--- src/rtl/mem_port_arbiter.sv ---
// mem_port_arbiter
//   Arbitrates an instruction-fetch port and a data port onto one shared
//   memory port. One access is in flight at a time (IDLE -> BUSY -> DONE).
//   Conflicting requests alternate round-robin. A BUSY access that sees no
//   mem_ready for TIMEOUT cycles completes with err=1.
// Ports:
//   clk, reset                     clock, async active-high reset
//   if_req/if_addr                 fetch request (read only)
//   if_valid/if_rdata              fetch completion pulse and data
//   d_req/d_we/d_addr/d_wdata      data-port request
//   d_valid/d_rdata                data completion pulse and read data
//   err                            last completion was a timeout
//   mem_req/mem_we/mem_addr/mem_wdata, mem_ready/mem_rdata  shared memory
module mem_port_arbiter #(
  parameter int AW      = 32,
  parameter int DW      = 32,
  parameter int TIMEOUT = 15
) (
  input  logic          clk,
  input  logic          reset,
  input  logic          if_req,
  input  logic [AW-1:0] if_addr,
  output logic          if_valid,
  output logic [DW-1:0] if_rdata,
  input  logic          d_req,
  input  logic          d_we,
  input  logic [AW-1:0] d_addr,
  input  logic [DW-1:0] d_wdata,
  output logic          d_valid,
  output logic [DW-1:0] d_rdata,
  output logic          err,
  output logic          mem_req,
  output logic          mem_we,
  output logic [AW-1:0] mem_addr,
  output logic [DW-1:0] mem_wdata,
  input  logic          mem_ready,
  input  logic [DW-1:0] mem_rdata
);

  typedef enum logic [1:0] {IDLE = 2'd0, BUSY = 2'd1, DONE = 2'd2} state_t;

  // Counter value of the final allowed BUSY cycle.
  localparam logic [7:0] CNT_LAST = 8'(TIMEOUT - 1);

  state_t          state_q, state_d;
  logic            last_data_q, last_data_d;   // 1: data port was granted last
  logic            gnt_data_q, gnt_data_d;     // 1: current access is data port
  logic            we_q, we_d;
  logic [AW-1:0]   addr_q, addr_d;
  logic [DW-1:0]   wdata_q, wdata_d;
  logic [7:0]      cnt_q, cnt_d;
  logic            if_valid_q, if_valid_d;
  logic            d_valid_q, d_valid_d;
  logic [DW-1:0]   if_rdata_q, if_rdata_d;
  logic [DW-1:0]   d_rdata_q, d_rdata_d;
  logic            err_q, err_d;
  logic            pick_data;
  logic [DW-1:0]   rdata_cap;

  always_comb begin
    state_d     = state_q;
    last_data_d = last_data_q;
    gnt_data_d  = gnt_data_q;
    we_d        = we_q;
    addr_d      = addr_q;
    wdata_d     = wdata_q;
    cnt_d       = cnt_q;
    if_valid_d  = 1'b0;
    d_valid_d   = 1'b0;
    if_rdata_d  = if_rdata_q;
    d_rdata_d   = d_rdata_q;
    err_d       = err_q;

    // Data wins when it is alone, or on a conflict if fetch went last.
    pick_data = d_req & (~if_req | ~last_data_q);
    // Writes and timeouts return zero data.
    rdata_cap = (mem_ready && !we_q) ? mem_rdata : '0;

    case (state_q)
      IDLE: begin
        if (if_req || d_req) begin
          gnt_data_d  = pick_data;
          last_data_d = pick_data;
          we_d        = pick_data & d_we;
          addr_d      = pick_data ? d_addr : if_addr;
          wdata_d     = pick_data ? d_wdata : '0;
          cnt_d       = '0;
          state_d     = BUSY;
        end
      end
      BUSY: begin
        // mem_ready takes priority over an expiring timeout.
        if (mem_ready || cnt_q == CNT_LAST) begin
          err_d = ~mem_ready;
          if (gnt_data_q) begin
            d_rdata_d = rdata_cap;
            d_valid_d = 1'b1;
          end else begin
            if_rdata_d = rdata_cap;
            if_valid_d = 1'b1;
          end
          state_d = DONE;
        end else begin
          cnt_d = cnt_q + 8'd1;
        end
      end
      DONE:    state_d = IDLE;
      default: state_d = IDLE;
    endcase
  end

  always_ff @(posedge clk or posedge reset) begin
    if (reset) begin
      state_q     <= IDLE;
      last_data_q <= 1'b1;
      gnt_data_q  <= 1'b0;
      we_q        <= 1'b0;
      addr_q      <= '0;
      wdata_q     <= '0;
      cnt_q       <= '0;
      if_valid_q  <= 1'b0;
      d_valid_q   <= 1'b0;
      if_rdata_q  <= '0;
      d_rdata_q   <= '0;
      err_q       <= 1'b0;
    end else begin
      state_q     <= state_d;
      last_data_q <= last_data_d;
      gnt_data_q  <= gnt_data_d;
      we_q        <= we_d;
      addr_q      <= addr_d;
      wdata_q     <= wdata_d;
      cnt_q       <= cnt_d;
      if_valid_q  <= if_valid_d;
      d_valid_q   <= d_valid_d;
      if_rdata_q  <= if_rdata_d;
      d_rdata_q   <= d_rdata_d;
      err_q       <= err_d;
    end
  end

  assign mem_req   = (state_q == BUSY);
  assign mem_we    = mem_req & we_q;
  assign mem_addr  = addr_q;
  assign mem_wdata = wdata_q;
  assign if_valid  = if_valid_q;
  assign d_valid   = d_valid_q;
  assign if_rdata  = if_rdata_q;
  assign d_rdata   = d_rdata_q;
  assign err       = err_q;

endmodule

--- config.mk ---
export PLATFORM = ihp-sg13g2
export DESIGN_NAME = mem_port_arbiter
export DESIGN_NICKNAME = d
export VERILOG_FILES = /design/src/rtl/mem_port_arbiter.sv
export SDC_FILE = /design/constraint.sdc
export NUM_CORES = 1
export LEC_CHECK = 0
export ABC_AREA = 1
export BUFFER_PORTS_ARGS = -buffer_cell sg13g2_buf_1
export CAP_MARGIN = 20
export CORE_ASPECT_RATIO = 1.1
export CORE_MARGIN = 35
export CORE_UTILIZATION = 46
export DETAILED_ROUTE_END_ITERATION = 10
export PLACE_DENSITY_LB_ADDON = 0.2
export SLEW_MARGIN = 25
export SYNTH_ARGS = -nofsm -noshare
export SYNTH_HDL_FRONTEND = slang
export SYNTH_SLANG_ARGS = --single-unit
export TNS_END_PERCENT = 1
--- constraint.sdc ---
create_clock -name clk -period 2.7 [get_ports clk]
set_input_delay 0.135 -clock clk [delete_from_list [all_inputs] [get_ports clk]]
set_output_delay 0.135 -clock clk [all_outputs]
set_load 0.01 [all_outputs]
==> impl_metrics.json, run 1 <==
{
  "wl_metal4_um": 1107,
  "leakagePower_nw": 668.1,
  "netlist_area_mm2": 0.01205,
  "finalHoldViolCount": 0,
  "final_util": 0.6703,
  "rows": 44,
  "grt_max_degree": 17,
  "crit_slowest_cell": "dlygate4sd3_1",
  "cts_tree": "done",
  "cp_max_fo": 8,
  "grt.total_usage": 0.08844,
  "start_util": 0.4701,
  "finalCritPeriodShare": 0.7031,
  "max_freq_ghz": 0.5268,
  "synth-seq-area-share": 0.5856,
  "yosysTopAreaCell": "dfrbpq_1",
  "pwr_density_cell_mw_per_mm2": 549.3,
  "cts_sinks": 144,
  "startpoint_type": "flop",
  "maxSlewViolCount": 0,
  "ys_seq_elements": 144,
  "gr-total-overflow": 0,
  "viasPerCell": 5.655,
  "nets": 1321,
  "antenna_found_initial": 0,
  "syn_area_per_cell_um2": 16.50,
  "cp_slowest_stage_delay_ns": 0.38,
  "drtAntennaViolNets": 0,
  "setup.worst_path.class": "reg -> reg",
  "end_kind": "flop",
  "cp_data_arrival_time_ns": 2.14,
  "hold_path.class": "in -> reg",
  "drt-metal2-wl_um": 17650,
  "pre_cts_slack_ns": 1.095,
  "max_cap_violations": 0,
  "synth_top_area_frac": 0.5856,
  "synthToLayoutAreaGrowth_pct": 42.61,
  "grt_pass1_wl_um": 53570,
  "violations": "fanout limit",
  "grt_pass1_vias": 6891,
  "taps": 0,
  "root_buffer": "buf_8",
  "crit_chain": "nor2_1 > o21ai_1 > buf_1 > inv_4 > nand2_1 > inv_8 > buf_1 > buf_1 > nand2_1 > nand3_1 > dlygate4sd3_1",
  "ir_drop_uv": 17240,
  "drv_fanout": 1,
  "rsz0062_at_grt": "false",
  "clk_pin_slew_ns": 0.03,
  "drtIter0Drc": 505,
  "clock_skew_ns": 0.005907,
  "io-pin-count": 267,
  "post-route-min-period_ns": 1.898,
  "cts_resized": 0,
  "synth_area_leaders": "dfrbpq_1 (59%), nand2_1 (15%), nand4_1 (5.9%)",
  "diodes": 0,
  "wl_metal3_um": 17680,
  "ys.warnings.count": 1,
  "die_x_um": 224.3,
  "die_h_um": 239.7,
  "cp.required_ns": 2.94,
  "ys_types": 23,
  "io_buffer_count": 266,
  "drc_errors": 0,
  "worst_pin_slew_ns": 0.3186,
  "setup_violations": 0,
  "final.setup.tns_ns": 0,
  "wl_per_cell_um": 30.47,
  "cts_made_buffers": 49,
  "h-tree-depth": 5,
  "layout_setup_ws_ns": 0.8017,
  "clock_path_buffers": 3,
  "die_area_mm2": 0.05377,
  "syn-instance-count": 730,
  "top_layer_used": "Metal5",
  "firstDrtPassIters": 5,
  "core_mm2": 0.02563,
  "drive_above_1_share": 0.05079,
  "crit_top_cell": "buf_1",
  "syn-num-nets": 864,
  "status": "complete, but fails checks",
  "gp_congestion": 0.6127,
  "insertion_delay_ns": 0.37,
  "relSlewSlack": 0.8729,
  "vias": 6792,
  "dpl.hpwl_um": 27090,
  "drt_wl_total_um": 36590
}
==> layout make-up <==
class	instances	area, µm²
Fill cell	1191	8448
Sequential cell	144	7054
Timing Repair Buffer	458	4213
Multi-Input combinational cell	473	3963
Clock buffer	49	1504
Inverter	61	357.4
Clock inverter	16	87.09
==> metal layers <==
| metal | vias to the layer above | GRT usage |
|---|---|---|
| Metal2 | 3150 | 0.2076 |
| Metal5 | - | 0 |
| Metal1 | 3418 | - |
| Metal3 | 212 | 0.1511 |
| Metal4 | 12 | 0.0005555 |
==> metrics by stage <==
step	power [mW]	cells	cell area [µm²]	hold WS, ns
after floorplan	5.565	730	12050	0.2167
after global placement	6.465	1038	13990	0.2722
after detailed placement	6.480	1038	13990	0.2771
after CTS	9.400	1201	17180	0.005719
after global routing	9.889	1201	17180	0.004381
final	9.436	1201	17180	0.02636
==> placed cells by master (no fill, tap or decap), drive strengths merged <==
| master | Yosys | routed |
|---|---|---|
| nor2 | 10 | 10 |
| nor3 | 6 | 6 |
| o21ai | 46 | 46 |
| a22oi | 9 | 9 |
| dfrbpq | 144 | 144 |
| a21o | 1 | 1 |
| nand2 | 261 | 261 |
| nand4 | 65 | 65 |
| nand2b | 1 | 1 |
| inv | 61 | 77 |
| a21oi | 3 | 3 |
| buf | 52 | 409 |
| nor2b | 36 | 36 |
| nand3 | 35 | 35 |
| dlygate4sd3 | 0 | 98 |
==> sequential cells by signal, indices dropped and copies added, names as in the netlist, 2 cells and up <==
| register | cells |
|---|---|
| mem_wdata | 32 |
| cnt_q | 8 |
| if_rdata | 32 |
| mem_addr | 32 |
| d_rdata | 32 |
| state_q | 2 |
==> logic make-up (layout without fill, tap and decap cells) <==
group                  Yosys count  after routing  share of synthesized area
and+or+nand+nor                414            414                     0.2829
AOI/OAI and AO/OA               59             59                    0.04606
DFF                            144            144                     0.5856
buffers and inverters          113            584                    0.08541
==> timing repair <==
action	CTS	global route
endpoints found under the hold margin	66	0
endpoints found under the setup margin	0	0
hold buffers	98	0
setup buffers	0	0
==> Yosys cell counts <==
master	count
inv_2	3
a21o_1	1
nand4_1	65
nor2_2	1
nor3_2	1
a21oi_1	3
buf_8	13
nand3_1	35
nor2b_1	36
nand2_2	4
inv_8	1
a22oi_1	9
dfrbpq_1	144
nand2_1	257
inv_4	1
buf_1	20
buf_4	9
nand2b_1	1
inv_1	56
o21ai_1	46
buf_2	10
nor3_1	5
nor2_1	9
==> where the power goes <==
part | total, mW | switching [mW] | internal [mW]
logic | 2.49 | 1.45 | 1.04
clock network | 2.53 | 0.759 | 1.77
registers | 4.42 | 0.304 | 4.11
==> worst max-delay path: cells and delay by family, from the launching register on <==
family	cells	cell delay, ns
AO/OA/AOI/OAI	1	0.11
buffers and inverters	6	1.07
flip-flops	1	0.17
AND/OR/NAND/NOR	4	0.43
==> worst paths after layout <==
path / startpoint / end / cells past startpoint / slack [ns]
setup / recovery: state_q[0]$_DFFE_PP0P_ / mem_addr[7]$_DFFE_PP0P_ / 11 / 0.80
hold / removal: mem_rdata[5] / if_rdata[5]$_DFFE_PP0P_ / 4 / 0.03
setup reg to reg: state_q[0]$_DFFE_PP0P_ / mem_addr[7]$_DFFE_PP0P_ / 11 / 0.80
hold reg to reg: if_rdata[30]$_DFFE_PP0P_ / if_rdata[30]$_DFFE_PP0P_ / 2 / 0.28
max in group asynchronous: reset / we_q$_DFFE_PP0P_ / 5 / 1.84
min in group asynchronous: reset / mem_wdata[28]$_DFFE_PP0P_ / 3 / 0.22
Note: power is estimated with default switching activity, not from simulation.
==> inputs of run 2 (changes only) <==
- CORE_UTILIZATION: 46 -> 51
- clock period: 2.7 -> 1.9 ns (I/O delays scaled with it)
==> run 2 against run 1 <==
Effect of this change: the flow still finishes with violations (fanout limit); sequential power up 43%; final area increased by 2.8%; clock power grew 43%; total power rose by 44%; cell count is 2.6% higher; first-iteration DRC count is 15% higher; critical path type unchanged; critical endpoint is now mem_addr[21]$_DFFE_PP0P_; largest cell class unchanged; largest power group unchanged.
==> impl_metrics.json, run 2 (synthesis gave the netlist of run 1 again) <==
{
  "cts_made_buffers": 49,
  "finalHoldViolCount": 0,
  "viasPerCell": 5.935,
  "rr_startpoint": "state_q[1]$_DFFE_PP0P_",
  "reg2regPathDepth": 9,
  "hold_path.class": "in -> reg",
  "diodes": 0,
  "antenna_found_initial": 0,
  "drt_wl_total_um": 40260,
  "insertion_delay_ns": 0.37,
  "status": "complete, but fails checks",
  "cp.required_ns": 2.14,
  "firstDrtPassIters": 7,
  "place_area_mm2": 0.01403,
  "max_cap_violations": 0,
  "clk_pin_slew_ns": 0.03,
  "cp_data_arrival_time_ns": 2.09,
  "dpl.hpwl_um": 27060,
  "clock_path_buffers": 3,
  "h-tree-depth": 5,
  "die_x_um": 216.5,
  "clock_skew_ns": 0.01179,
  "gr-total-overflow": 0,
  "startpoint_type": "flop",
  "finalCritPeriodShare": 0.9742,
  "gp_congestion": 0.6188,
  "drv_fanout": 1,
  "rrSetupSlack_ns": 0.05,
  "core_mm2": 0.02269,
  "vias": 7312,
  "start_util": 0.5309,
  "nets": 1352,
  "endpoint": "mem_addr[21]$_DFFE_PP0P_",
  "root_buffer": "buf_8",
  "grt.total_usage": 0.1038,
  "io_buffer_count": 266,
  "setup.worst_path.class": "reg -> reg",
  "fin_area_mm2": 0.01767,
  "end_kind": "flop",
  "reg2reg_to": "mem_addr[21]$_DFFE_PP0P_",
  "worst_pin_slew_ns": 0.2816,
  "rsz0062_at_grt": "false",
  "synthToLayoutAreaGrowth_pct": 46.65,
  "grt_pass1_wl_um": 58800,
  "layout_commonest_cell": "buf_1",
  "violations": "fanout limit",
  "maxSlewViolCount": 0,
  "cts_setup_buffers": 0,
  "cp_max_fo": 8,
  "leakagePower_nw": 485.3,
  "post-route-min-period_ns": 1.851,
  "grt_max_degree": 17,
  "setup_violations": 0,
  "relSlewSlack": 0.8877,
  "n_fill_cell": 824,
  "die_h_um": 231.2,
  "grt_pass1_vias": 7421,
  "final.setup.tns_ns": 0,
  "drtAntennaViolNets": 0,
  "drive_above_1_share": 0.05682,
  "max_freq_ghz": 0.5402,
  "rows": 41,
  "ir_drop_uv": 20110,
  "die_area_mm2": 0.05006,
  "taps": 0,
  "drtIter0Drc": 579,
  "cp-startpoint": "state_q[1]$_DFFE_PP0P_",
  "cts_sinks": 144,
  "io-pin-count": 267,
  "most-common-layout-cells": "buf_1 (355), nand2_1 (257), dfrbpq_1 (144), dlygate4sd3_1 (125), inv_1 (71)",
  "drc_errors": 0,
  "pwr_density_cell_mw_per_mm2": 770.7,
  "wl_per_cell_um": 32.68,
  "cts_tree": "done"
}
run 2: changes by cell type in the layout (fill, tap and decap cells not counted):
| cell | change |
|---|---|
| buf_1 | -5 |
| dlygate4sd3_1 | +27 |
| buf_2 | +9 |
run 2: area by class of cell:
cell class                      count  area (µm²)  share of cell area
Clock buffer                       49        1504             0.08515
Clock inverter                     16       87.09            0.004930
Inverter                           61       357.4             0.02023
Multi-Input combinational cell    473        3963              0.2243
Sequential cell                   144        7054              0.3993
Timing Repair Buffer              489        4699              0.2660
run 2: power by group:
| part | total, mW | internal, mW | switching (mW) |
|---|---|---|---|
| Sequential | 6.31 | 5.85 | 0.466 |
| Combinational | 3.68 | 1.52 | 2.16 |
| Clock | 3.62 | 2.52 | 1.10 |
| Total | 13.6 | 9.88 | 3.73 |
run 2: worst max-delay path: stages (launching register included):
cell and delay, ns:
dfrbpq_1 0.18, nor2_1 0.06, o21ai_1 0.11, buf_1 0.23
buf_1 0.19, buf_1 0.17, buf_1 0.21, a22oi_1 0.12
o21ai_1 0.07, dlygate4sd3_1 0.40
run 2: what timing repair did:
| action | 4_1_cts | 5_1_grt |
|---|---|---|
| endpoints found under the hold margin | 117 | 0 |
| setup endpoints to repair | 0 | 0 |
| hold buffers | 125 | 0 |
| gates resized for setup | 0 | 0 |
run 2: how the worst min path moves through the flow:
stage | startpoint | to | slack [ns] | depth (start not counted)
floorplan | mem_ready | err$_DFFE_PP0P_ | 0.18 | 1
global placement | d_wdata[17] | mem_wdata[17]$_DFFE_PP0P_ | 0.26 | 3
detailed placement | d_wdata[17] | mem_wdata[17]$_DFFE_PP0P_ | 0.26 | 3
CTS | mem_rdata[0] | if_rdata[0]$_DFFE_PP0P_ | 0.0002 | 4
global route | mem_rdata[0] | if_rdata[0]$_DFFE_PP0P_ | 0.006 | 4
finish | mem_rdata[0] | if_rdata[0]$_DFFE_PP0P_ | 0.02 | 4
run 2: metrics by stage:
| step | power [mW] | utilization | hold WS, ns | instances | worst slack (ns) |
|---|---|---|---|---|---|
| 4_1_cts | 13.39 | 0.7786 | 0.0001661 | 1232 | 0.2024 |
| 3_3_place_gp | 9.166 | 0.6185 | 0.2577 | 1042 | 0.4989 |
| 2_1_floorplan | 7.908 | - | 0.1767 | 730 | 0.3429 |
| 5_1_grt | 14.19 | 0.7786 | 0.005741 | 1232 | 0.006411 |
| 3_5_place_dp | 9.208 | 0.6185 | 0.2579 | 1042 | 0.4468 |
| 6_report | 13.62 | 0.7786 | 0.02056 | 1232 | 0.04897 |
run 2: routing by layer:
layer | global-route usage | wire [µm] | vias up
Metal2 | 0.2492 | 19030 | 3421
Metal4 | 0.002211 | 2318 | 8
Metal1 | - | - | 3486
Metal3 | 0.1719 | 18900 | 397
Metal5 | 0 | 11 | -
==> inputs of run 3 (changes only) <==
- CORE_ASPECT_RATIO: 1.1 -> not set
- CORE_UTILIZATION: 51 -> 25
==> run 3 against run 2 <==
Effect of this change: the run still ends with fanout limit unresolved; first-iteration DRC count is 51% lower; clock skew is 0.0071 ns lower; via count is 9.7% lower; final area is 0.44% higher; sequential share of layout area fell by 0.18 points; setup slack better by 0.16 ns; critical path type unchanged; largest cell class unchanged.
==> impl_metrics.json, run 3 (synthesis gave the netlist of run 1 again) <==
{
  "cts_setup_buffers": 0,
  "reg2reg_to": "mem_addr[3]$_DFFE_PP0P_",
  "p_sw_mw": 3.623,
  "io_buffer_count": 266,
  "cts_tree": "done",
  "final.setup.tns_ns": 0,
  "antenna_found_initial": 0,
  "cp_data_arrival_time_ns": 1.94,
  "swShare": 0.2679,
  "gp_congestion": 0.5890,
  "startpoint_type": "flop",
  "p_int_mw": 9.901,
  "nets": 1358,
  "firstDrtPassIters": 4,
  "max_cap_violations": 0,
  "n_fill_cell": 3028,
  "grt.total_usage": 0.06113,
  "finalCritPeriodShare": 0.8906,
  "drive_above_1_share": 0.05897,
  "min_path_cells": 4,
  "drc_errors": 0,
  "pre_cts_slack_ns": 0.2511,
  "start_util": 0.2549,
  "cp.required_ns": 2.15,
  "drv_fanout": 1,
  "final_cells": 1238,
  "clock_skew_ns": 0.004685,
  "comb_power_share": 0.266,
  "taps": 0,
  "ir_drop_uv": 9241,
  "hold_path_end": "d_rdata[15]$_DFFE_PP0P_",
  "cp_max_fo": 8,
  "cts_made_buffers": 49,
  "grt_pass1_wl_um": 57050,
  "wl_per_cell_um": 31.78,
  "clk_pin_slew_ns": 0.03,
  "grt_pass1_vias": 7225,
  "leakagePower_nw": 1961,
  "synthToLayoutAreaGrowth_pct": 47.30,
  "root_buffer": "buf_8",
  "io-pin-count": 267,
  "die_h_um": 289.5,
  "pwr_density_cell_mw_per_mm2": 762.3,
  "die_x_um": 289.5,
  "maxSlewViolCount": 0,
  "setup.worst_path.class": "reg -> reg",
  "relSlewSlack": 0.8224,
  "power_frac_seq": 0.464,
  "setup_violations": 0,
  "dp_cells": 1045,
  "power_frac_clock": 0.270,
  "hold_path.class": "in -> reg",
  "drtAntennaViolNets": 0,
  "vias": 6605,
  "max_freq_ghz": 0.5910,
  "layout_commonest_cell": "buf_1",
  "viasPerCell": 5.335,
  "layout_setup_ws_ns": 0.2079,
  "cts_sinks": 144,
  "rr_startpoint": "state_q[1]$_DFFE_PP0P_",
  "clock_path_buffers": 3,
  "violations": "fanout limit",
  "drt_wl_total_um": 39340,
  "most-common-layout-cells": "buf_1 (356), nand2_1 (257), dfrbpq_1 (144), dlygate4sd3_1 (128), inv_1 (71)",
  "die_area_mm2": 0.08381,
  "status": "complete, but fails checks",
  "worst_hold_slack_ns": 0.01355,
  "rsz0062_at_grt": "false",
  "drtIter0Drc": 285,
  "h-tree-depth": 5,
  "rrSetupSlack_ns": 0.21,
  "grt_max_degree": 17,
  "rows": 57,
  "post-route-min-period_ns": 1.692,
  "insertion_delay_ns": 0.37,
  "gr-total-overflow": 0,
  "core_mm2": 0.04726,
  "worst_pin_slew_ns": 0.4454,
  "hold_start": "mem_rdata[15]",
  "diodes": 0,
  "reg2regPathDepth": 8,
  "finalHoldViolCount": 0,
  "end_kind": "flop",
  "dpl.hpwl_um": 30990
}
==> run 3: how the worst max path moves through the flow <==
stage,cells past startpoint,start,slack [ns],endpoint
4_1_cts,6,state_q[0]$_DFFE_PP0P_,0.1,mem_req
6_report,8,state_q[1]$_DFFE_PP0P_,0.21,mem_addr[3]$_DFFE_PP0P_
3_5_place_dp,6,state_q[0]$_DFFE_PP0P_,0.25,if_rdata[5]$_DFFE_PP0P_
3_3_place_gp,6,state_q[0]$_DFFE_PP0P_,0.26,if_rdata[3]$_DFFE_PP0P_
5_1_grt,8,state_q[1]$_DFFE_PP0P_,0.02,mem_addr[3]$_DFFE_PP0P_
2_1_floorplan,1,reset,0.34,cnt_q[0]$_DFFE_PP0P_
==> run 3: layout make-up <==
cell class,count,area [µm²],area share
timing repair buffer,495,4774,0.2690
inverter,61,357.4,0.02015
clock inverter,16,87.09,0.004908
sequential,144,7054,0.3976
clock buffer,49,1504,0.08477
multi-input combinational,473,3966,0.2235
==> run 3: timing repair <==
item / CTS / global route
resized for setup: 0 / 1
hold endpoints to repair: 123 / 0
setup endpoints to repair: 0 / 1
hold buffers: 128 / 0
==> run 3: through the flow <==
step | power [mW] | cell area [µm²] | util
2_1_floorplan | 7.908 | 12050 | -
3_3_place_gp | 9.411 | 14060 | 0.2974
3_5_place_dp | 9.395 | 14060 | 0.2974
4_1_cts | 13.67 | 17740 | 0.3753
5_1_grt | 14.29 | 17740 | 0.3754
6_report | 13.53 | 17740 | 0.3754
==> run 3: layer usage <==
layer / wire (µm) / vias up / global-route usage
Metal5: 0 / - / 0
Metal4: 569 / 0 / 0.001203
Metal3: 19930 / 80 / 0.1108
Metal2: 18850 / 3044 / 0.1342
Metal1: - / 3481 / -
==> run 3: power groups by stage <==
| stage | Clock (mW) | Sequential, mW | Combinational [mW] |
|---|---|---|---|
| 2_1_floorplan | 0 | 6.45 | 1.45 |
| 3_3_place_gp | 0 | 6.31 | 3.10 |
| 3_5_place_dp | 0 | 6.30 | 3.10 |
| 4_1_cts | 3.72 | 6.28 | 3.67 |
| 5_1_grt | 3.86 | 6.38 | 4.05 |
| 6_report | 3.66 | 6.27 | 3.60 |
==> run 3: critical path: stages (launching register included) <==
cell and delay [ns]:
dfrbpq_1 0.18, nor2_1 0.06, o21ai_1 0.22, nor2_2 0.24
buf_1 0.19, buf_1 0.17, a22oi_1 0.08, o21ai_1 0.05
dlygate4sd3_1 0.38
